### config.mk
export PLATFORM = ihp-sg13g2
export DESIGN_NAME = sin_rom_flat
export DESIGN_NICKNAME = d
export VERILOG_FILES = /design/src/rtl/sin_rom_pkg.sv /design/src/rtl/sin_rom_if.sv /design/src/rtl/sin_rom.sv /design/src/flat_wrapper.sv
export SDC_FILE = /design/constraint.sdc
export NUM_CORES = 1
export LEC_CHECK = 0
export BUFFER_PORTS_ARGS = -buffer_cell sg13g2_buf_4
export CAP_MARGIN = 20
export CORE_AREA = 25 25 88 91
export CTS_BUF_LIST = sg13g2_buf_8 sg13g2_buf_16
export CTS_CLUSTER_DIAMETER = 40
export CTS_CLUSTER_SIZE = 5
export DETAILED_ROUTE_END_ITERATION = 7
export DIE_AREA = 0 0 113 116
export PLACE_DENSITY_LB_ADDON = 0.15
export REMOVE_ABC_BUFFERS = 1
export SYNTH_ARGS = -nofsm -noshare
export SYNTH_HDL_FRONTEND = slang
export SYNTH_SLANG_ARGS = --single-unit
### constraint.sdc
create_clock -name clk -period 1.4 [get_ports clk]
set_input_delay 0.07 -clock clk [delete_from_list [all_inputs] [get_ports clk]]
set_output_delay 0.07 -clock clk [all_outputs]
set_load 0.02 [all_outputs]
### src/rtl/sin_rom_pkg.sv
// ============================================================================
// Module      : sin_rom_pkg
// Description : Widths, quarter-wave sine table and sign/mirror decode helper.
// Revision    : 1.0
// ============================================================================
`default_nettype none

package sin_rom_pkg;

    localparam int          ADDR_W   = 4;
    localparam int          DATA_W   = 8;
    localparam logic [7:0]  MIDSCALE = 8'd128;

    // round(127*sin(n*22.5deg)) for n = 0..4
    localparam logic [7:0] Q [0:4] = '{8'd0, 8'd49, 8'd90, 8'd117, 8'd127};

    function automatic logic signed [8:0] signed_mag(input logic [ADDR_W-1:0] a);
        logic [2:0] i;
        logic [2:0] q;
        logic [8:0] m;
        i = a[2:0];
        q = (i <= 3'd4) ? i : 3'(4'd8 - {1'b0, i});
        m = {1'b0, Q[q]};
        return a[3] ? -$signed(m) : $signed(m);
    endfunction

endpackage

`default_nettype wire

### src/rtl/sin_rom_if.sv
// ============================================================================
// Module      : sin_rom_if
// Description : Phase address in, registered sine sample out.
// Revision    : 1.0
// ============================================================================
`default_nettype none

interface sin_rom_if;
    import sin_rom_pkg::*;

    logic [ADDR_W-1:0] addr;
    logic [DATA_W-1:0] dout;

    modport master (output addr, input  dout);
    modport slave  (input  addr, output dout);
endinterface

`default_nettype wire

### src/rtl/sin_rom.sv
// ============================================================================
// Module      : sin_rom
// Description : 16-entry sine LUT, offset binary, one-cycle registered output.
// Revision    : 1.0
// ============================================================================
`default_nettype none

module sin_rom
    import sin_rom_pkg::*;
(
    input  logic       clk,
    input  logic       rst_n,
    sin_rom_if.slave   bus
);

    logic [8:0]        sum_d;
    logic [DATA_W-1:0] dout_d;
    logic [DATA_W-1:0] dout_q;

    // Result always lies in 1..255, so dropping the ninth bit loses nothing.
    always_comb begin
        sum_d  = {1'b0, MIDSCALE} + signed_mag(bus.addr);
        dout_d = 8'(sum_d);
    end

    always_ff @(posedge clk) begin
        if (!rst_n) begin
            dout_q <= MIDSCALE;
        end else begin
            dout_q <= dout_d;
        end
    end

    assign bus.dout = dout_q;

endmodule

`default_nettype wire

### src/flat_wrapper.sv
// flat-port wrapper written by rule: the top's interface ports become plain ports
module sin_rom_flat import sin_rom_pkg::*;
  (clk, rst_n, bus_addr, bus_dout);
  sin_rom_if bus_i ();
  input  logic clk;
  input  logic rst_n;
  input wire logic [$bits(bus_i.addr)-1:0] bus_addr;
  output wire logic [$bits(bus_i.dout)-1:0] bus_dout;
  assign bus_i.addr = bus_addr;
  assign bus_dout = bus_i.dout;
  sin_rom u_core (.clk(clk), .rst_n(rst_n), .bus(bus_i));
endmodule
==> metrics, run 1 <==
commonest cells after routing, fill and taps aside buf_4 (13), dfrbpq_1 (8), tiehi (8); Overflow after GRT 0; CTS Buffer Depth 2; Post-Syn Instances 38; DRC 0; outcome complete, no violations; n_diodes 0; Clock Sinks 8; Worst EP arrival 0.48 ns; First-pass DRT Iterations 2; clock slew at reported path FFs 0.02 ns; Port Buffers 13; die area 13100 um2; Max-cap violations 0; row count 17; Area after DPL 907 um2; final wirelength 1.30 mm; total global routing track utilization 1.51%; # IOs 14; #FFs+latches synth 8; Post-CTS Resized 0; Synth cell types 16; Hold Violations, Final 0; via count 300; CTS Buf Count 3; Crit path required time 1.38 ns; htree depth 1; CP Max Fanout 6; syn_area_per_cell 17.6 um2; post-CTS setup buffers 0; Final Cell Area 978 um2; detail-routed net length per standard cell 21.2 um; Avg Vias per Cell 4.92; gpl congestion 0.491; Mapped Area 668 um2; max-slew violations 0; worst setup path class primary input to flop; Total Nets Final 69; CTS Hold Buffers Added 0; crit path time final 0.504 ns; Hold WC Path Type primary input to flop; Leak 0.195 uW; vias in the first global route 317; largest net degree at the start of global routing 9; Critical Path Start Type primary input; max-fanout violation count 0; Chip Width 113 um; initial antenna violation count 0; TNS Setup 0 ns; CTS Root Cell buf_8; number of well taps 0; fmax 1.98 GHz; starting density of the core 16.7%; Worst-Margin Slew 0.109 ns; CTS tree done; PwrDens 617 nW/um2; Slew headroom 95.7%; Peak VDD IR 0.00151 V; Critical Path Sink Type flop; Yosys warnings 1; RSZ-0062 raised after global routing false; number of DRC markers in iteration 0 9; post-route ant nets 0; Largest register FFs 8; commonest non-fill, non-tap cell in the layout buf_4; area grow syn2layout 46.5%; HPWL after DPL 1.07 mm; Final period util 36.0%; layout cell share with drive strength beyond 1 31.1%; first-pass GRT wire length 1.97 mm; min-delay src rst_n; final setup violation count 0; Core Footprint 4010 um2; cell depth of the worst hold path 2; die height 116 um; Worst Hold End u_core.bus.dout[7]; sequential fraction of the synthesis area 58.7%
[layout make-up]
cell class	instances	area, um2
inverters	4	21.8
flip-flops and latches	8	392
clock buffers	3	70.8
repair buffers	13	189
fillers	284	3030
tie cells	8	58.1
multi-input cells	25	247
[critical path: stages]
cell and delay, ns:
buf_4 0.08, nor2b_2 0.11, xnor2_1 0.07, a221oi_1 0.15
[worst max path at each step]
stage / start / depth (start not counted) / to / slack, ns
finish: bus_addr[0] / 4 / u_core.bus.dout[2] / 0.90
global route: bus_addr[0] / 4 / u_core.bus.dout[2] / 0.84
CTS: bus_addr[0] / 4 / u_core.bus.dout[2] / 0.88
detailed placement: bus_addr[0] / 4 / u_core.bus.dout[2] / 0.76
global placement: bus_addr[0] / 4 / u_core.bus.dout[2] / 0.75
floorplan: bus_addr[2] / 3 / u_core.bus.dout[4] / 0.91
[stage by stage]
stage,total power [uW],utilization (%),std cells,hold WS [ns],setup WS [ns]
finish,604,24.4,61,0.108,0.896
global route,628,24.4,61,0.118,0.837
CTS,612,24.4,61,0.106,0.884
detailed placement,390,22.6,58,0.234,0.758
global placement,390,22.6,58,0.240,0.749
floorplan,355,-,45,0.151,0.906
[cells in the mapped netlist (all sizes together)]
| cell type | n | area share, % |
|---|---|---|
| o21ai | 3 | 4.1 |
| nor2b | 3 | 5.2 |
| and3 | 1 | 1.9 |
| nand2b | 1 | 1.4 |
| a21oi | 4 | 5.4 |
| nor2 | 1 | 1.1 |
| xnor2 | 1 | 2.2 |
| inv | 4 | 3.3 |
| a221oi | 1 | 2.2 |
| a21o | 1 | 1.9 |
| or2 | 1 | 1.6 |
| nand3 | 5 | 6.8 |
| nand2 | 3 | 3.3 |
| tiehi | 1 | 1.1 |
| dfrbpq | 8 | 59 |
[logic make-up after synthesis]
| group | synth area share, % |
|---|---|
| simple gates | 21.2 |
| other cells | 1.09 |
| buf+inv | 3.26 |
| compound gates | 13.6 |
| xor+xnor | 2.17 |
| flops | 58.7 |
[power by group]
| group | switching, uW | internal (uW) |
|---|---|---|
| registers | 2.30 | 323 |
| clock network | 60.2 | 157 |
| logic | 31.1 | 30.2 |
| total | 93.5 | 510 |
[routing by layer]
layer   track usage [%]  wire, um  up-vias
Metal2             3.52       619      125
Metal4                0         0        0
Metal5                0         0        -
Metal3             2.60       675        0
Metal1                -         -      175
Note: power is estimated with default switching activity, not from simulation.
==> run 2, diff against run 1 <==
Settings changed: ABC_AREA from default to 1.
Clock period 1.4 ns to 0.8 ns, I/O delays scaled along.
==> metrics, run 2 <==
most common cell in the netlist nand2_1; worst setup path class primary input to flop; row count 17; Post-synth top cells nand2_1 (9), dfrbpq_1 (8), a21oi_1 (4), nand3_1 (4), nor2_1 (3); post-route ant nets 0; Worst-Margin Slew 0.138 ns; CP Launch Point bus_addr[1]; number of DRC markers in iteration 0 18; Synth area leader dfrbpq_1; PwrDens 1060 nW/um2; syn_area_per_cell 16.7 um2; First-pass DRT Iterations 2; min-delay src rst_n; Sequential Power Share 54.0%; CTS Root Cell buf_8; gpl congestion 0.480; #FFs+latches synth 8; Worst EP arrival 0.50 ns; initial antenna violation count 0; number of well taps 0; complex-gate fraction of the synthesized area 10.9%; P_int 893 uW; crit path time final 0.491 ns; Area after DPL 924 um2; Net Sw Frac 15.5%; fraction of synthesized area in multiplexers 0%; vias in the first global route 288; commonest non-fill, non-tap cell in the layout buf_4; final wirelength 1.27 mm; # IOs 14; Final period util 61.4%; layout cell share with drive strength beyond 1 34.4%; htree depth 1; slowest CP cell nand2_1; via count 277; largest net degree at the start of global routing 9; Leak 0.191 uW; Combinational Power Share 10.6%; Overflow after GRT 0; Metal3 Wirelength 483 um; DRC 0; crit-path max cell delay 0.10 ns; RSZ-0062 raised after global routing false; area grow syn2layout 45.4%; CTS Buffer Depth 2; Synth cell types 16; Synth top area share 57.3%; Avg Vias per Cell 4.33; commonest cells after routing, fill and taps aside buf_4 (13), nand2_1 (9), dfrbpq_1 (8), tiehi (8); n_diodes 0; main combinational cell family by area after synthesis simple AND/OR/NAND/NOR gates; clock group share of total power 35.5%; CTS tree done; post-CTS setup buffers 0; Metal4 Wirelength 0 um; max-fanout violation count 0; Inst Count DP 61; Clock Sinks 8; max-slew violations 0; # fillers 298; Hold Violations, Final 0; Crit path required time 0.81 ns; Largest register FFs 8; clock slew at reported path FFs 0.02 ns; Post-Syn Instances 41; Mapped Area 684 um2; Post-CTS Resized 0; Max-cap violations 0; TNS Setup 0 ns; CP Max Fanout 5; HPWL after DPL 1.11 mm; Chip Width 113 um; cells along the critical path buf_4 > nor2_2 > nand2_1 > nand2_1 > nand3_1 > nor2b_1; Critical Path Start Type primary input; post-route insts no fill 64; starting density of the core 17.1%; fmax 2.03 GHz; switching power 164 uW; Yosys warnings 1; Top FF cell, synth dfrbpq_1; Core Footprint 4010 um2; XOR/XNOR Fraction of Synth Area 0%; CTS Buf Count 3; first-pass GRT wire length 1.90 mm; Slew headroom 94.5%; Metal2 Routed Length 787 um; most frequent CP cell nand2_1; Hold WC Path Type primary input to flop; Total Nets Final 72; Port Buffers 13; simple-gate share of the synthesized area 24.4%; total global routing track utilization 1.46%; die height 116 um; Peak VDD IR 0.00121 V; die area 13100 um2; final setup violation count 0; outcome complete, no violations; Critical Path Sink Type flop; Overall Power 1060 uW; sequential fraction of the synthesis area 57.3%; detail-routed net length per standard cell 19.8 um; CTS Hold Buffers Added 0; Final Cell Area 994 um2; Synth area leaders dfrbpq_1 (57%), nand2_1 (9.5%), a21oi_1 (5.3%)
==> run 2: critical path: cells and delay by family <==
kind | cells | cell delay, ns
and+or+nand+nor | 5 | 0.37
buffers and inverters | 1 | 0.07
==> run 2: kinds of logic (layout without fill, tap and decap cells) <==
family	Yosys count	count (layout)
buffers and inverters	5	21
other	1	8
and+or+nand+nor	20	20
DFF	8	8
AOI/OAI and AO/OA	7	7
==> run 2: layer usage <==
metal | share of wire [%] | up-vias | GRT usage (%)
Metal5 | 0 | - | 0
Metal4 | 0 | 0 | 0
Metal3 | 38 | 0 | 2.04
Metal2 | 62 | 96 | 4.01
Metal1 | - | 181 | -
==> run 2: final cells by class <==
| class | count | area [um2] | share of cell area (%) |
|---|---|---|---|
| Tie cell | 8 | 58.1 | 5.84 |
| Inverter | 5 | 43.5 | 4.38 |
| Sequential cell | 8 | 392 | 39.4 |
| Multi-Input combinational cell | 27 | 241 | 24.3 |
| Clock buffer | 3 | 70.8 | 7.12 |
| Timing Repair Buffer | 13 | 189 | 19.0 |
==> run 2: final timing paths <==
path | to | slack [ns] | depth (start not counted)
setup / recovery | u_core.bus.dout[2] | 0.31 | 6
hold / removal | u_core.bus.dout[2] | 0.08 | 3
==> run 2: power groups by stage <==
stage / combinational (uW) / clock, uW / sequential [uW]
after floorplan: 37.1 / 0 / 588
after global placement: 115 / 0 / 574
final: 112 / 375 / 570
after CTS: 115 / 387 / 570
after global routing: 125 / 403 / 571
after detailed placement: 114 / 0 / 574
==> run 2: per-stage QoR <==
step                setup WS [ns]  hold slack [ns]  util (%)
global placement            0.170            0.208      23.0
finish                      0.309           0.0831      24.8
detailed placement          0.183            0.210      23.0
global route                0.252           0.0939      24.8
floorplan                   0.334            0.123         -
CTS                         0.312           0.0807      24.8
==> run 3, diff against run 2 <==
Settings changed: ABC_AREA 1 to 0.
==> metrics, run 3 (synthesized netlist as in run 1, its figures left out) <==
number of DRC markers in iteration 0 17; final wirelength 1.29 mm; gpl congestion 0.491; Hold WC Path Type primary input to flop; Critical Path Sink Type flop; CP top delay family compound AO/OA/AOI/OAI gates; Slew headroom 95.7%; post-CTS setup buffers 0; Crit path required time 0.78 ns; worst setup path class primary input to flop; CTS tree done; # fillers 287; row count 17; Worst EP arrival 0.45 ns; HPWL after DPL 1.08 mm; PwrDens 1080 nW/um2; die area 13100 um2; Port Buffers 13; CTS Hold Buffers Added 0; detail-routed net length per standard cell 21.1 um; DRC 0; via count 308; crit-path max cell delay 0.15 ns; post-route ant nets 0; Final Cell Area 978 um2; max-fanout violation count 0; Final period util 59.2%; Avg Vias per Cell 5.05; Clock Sinks 8; First-pass DRT Iterations 4; crit path buf inv count 1; Overflow after GRT 0; Max-cap violations 0; Area after DPL 907 um2; Post-CTS Resized 0; cells along the critical path buf_4 > nor2b_2 > xnor2_1 > a221oi_1; crit path time final 0.474 ns; Chip Width 113 um; total global routing track utilization 1.49%; area grow syn2layout 46.5%; max-slew violations 0; commonest cells after routing, fill and taps aside buf_4 (13), dfrbpq_1 (8), tiehi (8); Core Footprint 4010 um2; die height 116 um; layout cell share with drive strength beyond 1 31.1%; TNS Setup 0 ns; Worst-Margin Slew 0.109 ns; final setup violation count 0; Hold Violations, Final 0; CTS Buf Count 3; CP Max Fanout 6; multi-input logic area 247 um2; CTS Root Cell buf_8; Total Nets Final 69; htree depth 1; Seq. cell area 392 um2; fmax 2.11 GHz; # IOs 14; commonest non-fill, non-tap cell in the layout buf_4; n_diodes 0; first-pass GRT wire length 1.96 mm; Leak 0.194 uW; largest net degree at the start of global routing 9; starting density of the core 16.7%; RSZ-0062 raised after global routing false; vias in the first global route 310; Critical Path Start Type primary input; initial antenna violation count 0; CTS Buffer Depth 2; clock slew at reported path FFs 0.02 ns; Peak VDD IR 0.00724 V; outcome complete, no violations; Largest register FFs 8; slowest CP cell a221oi_1; number of well taps 0
[run 3: power breakdown]
| part | switching (uW) | internal (uW) |
|---|---|---|
| registers | 3.97 | 565 |
| logic | 54.4 | 52.9 |
| clock network | 103 | 275 |
[run 3: per-layer routing]
layer	global-route usage [%]	wire length, um	vias to the layer above
Metal1	-	-	175
Metal4	0	1	0
Metal2	3.34	606	131
Metal3	2.66	679	2
Metal5	0	0	-
[run 3: path summary, 6_finish.rpt]
| check | start | to | slack (ns) | depth (start not counted) |
|---|---|---|---|---|
| worst max-delay path | bus_addr[0] | u_core.bus.dout[2] | 0.33 | 4 |
| worst min-delay path | rst_n | u_core.bus.dout[0] | 0.08 | 3 |
[run 3: cell type report]
cell class | instances | share of cell area [%]
sequential | 8 | 40.1
multi-input combinational | 25 | 25.2
timing repair buffer | 13 | 19.3
clock buffer | 3 | 7.24
tie | 8 | 5.94
inverter | 4 | 2.23
[run 3: through the flow]
step           total power (uW)  std cells  worst slack [ns]  util [%]  hold WS [ns]
6_report                   1050         61             0.326      24.4        0.0795
5_1_grt                    1100         61             0.269      24.4        0.0905
4_1_cts                    1070         61             0.316      24.4        0.0783
3_5_place_dp                682         58             0.191      22.6         0.206
3_3_place_gp                683         58             0.180      22.6         0.210
2_1_floorplan               622         45             0.336         -         0.121
[run 3: worst min-delay path: cells and delay by family]
family / cells / cell delay, ns
AO/OA/AOI/OAI: 1 / 0.04
buffers and inverters: 2 / 0.09
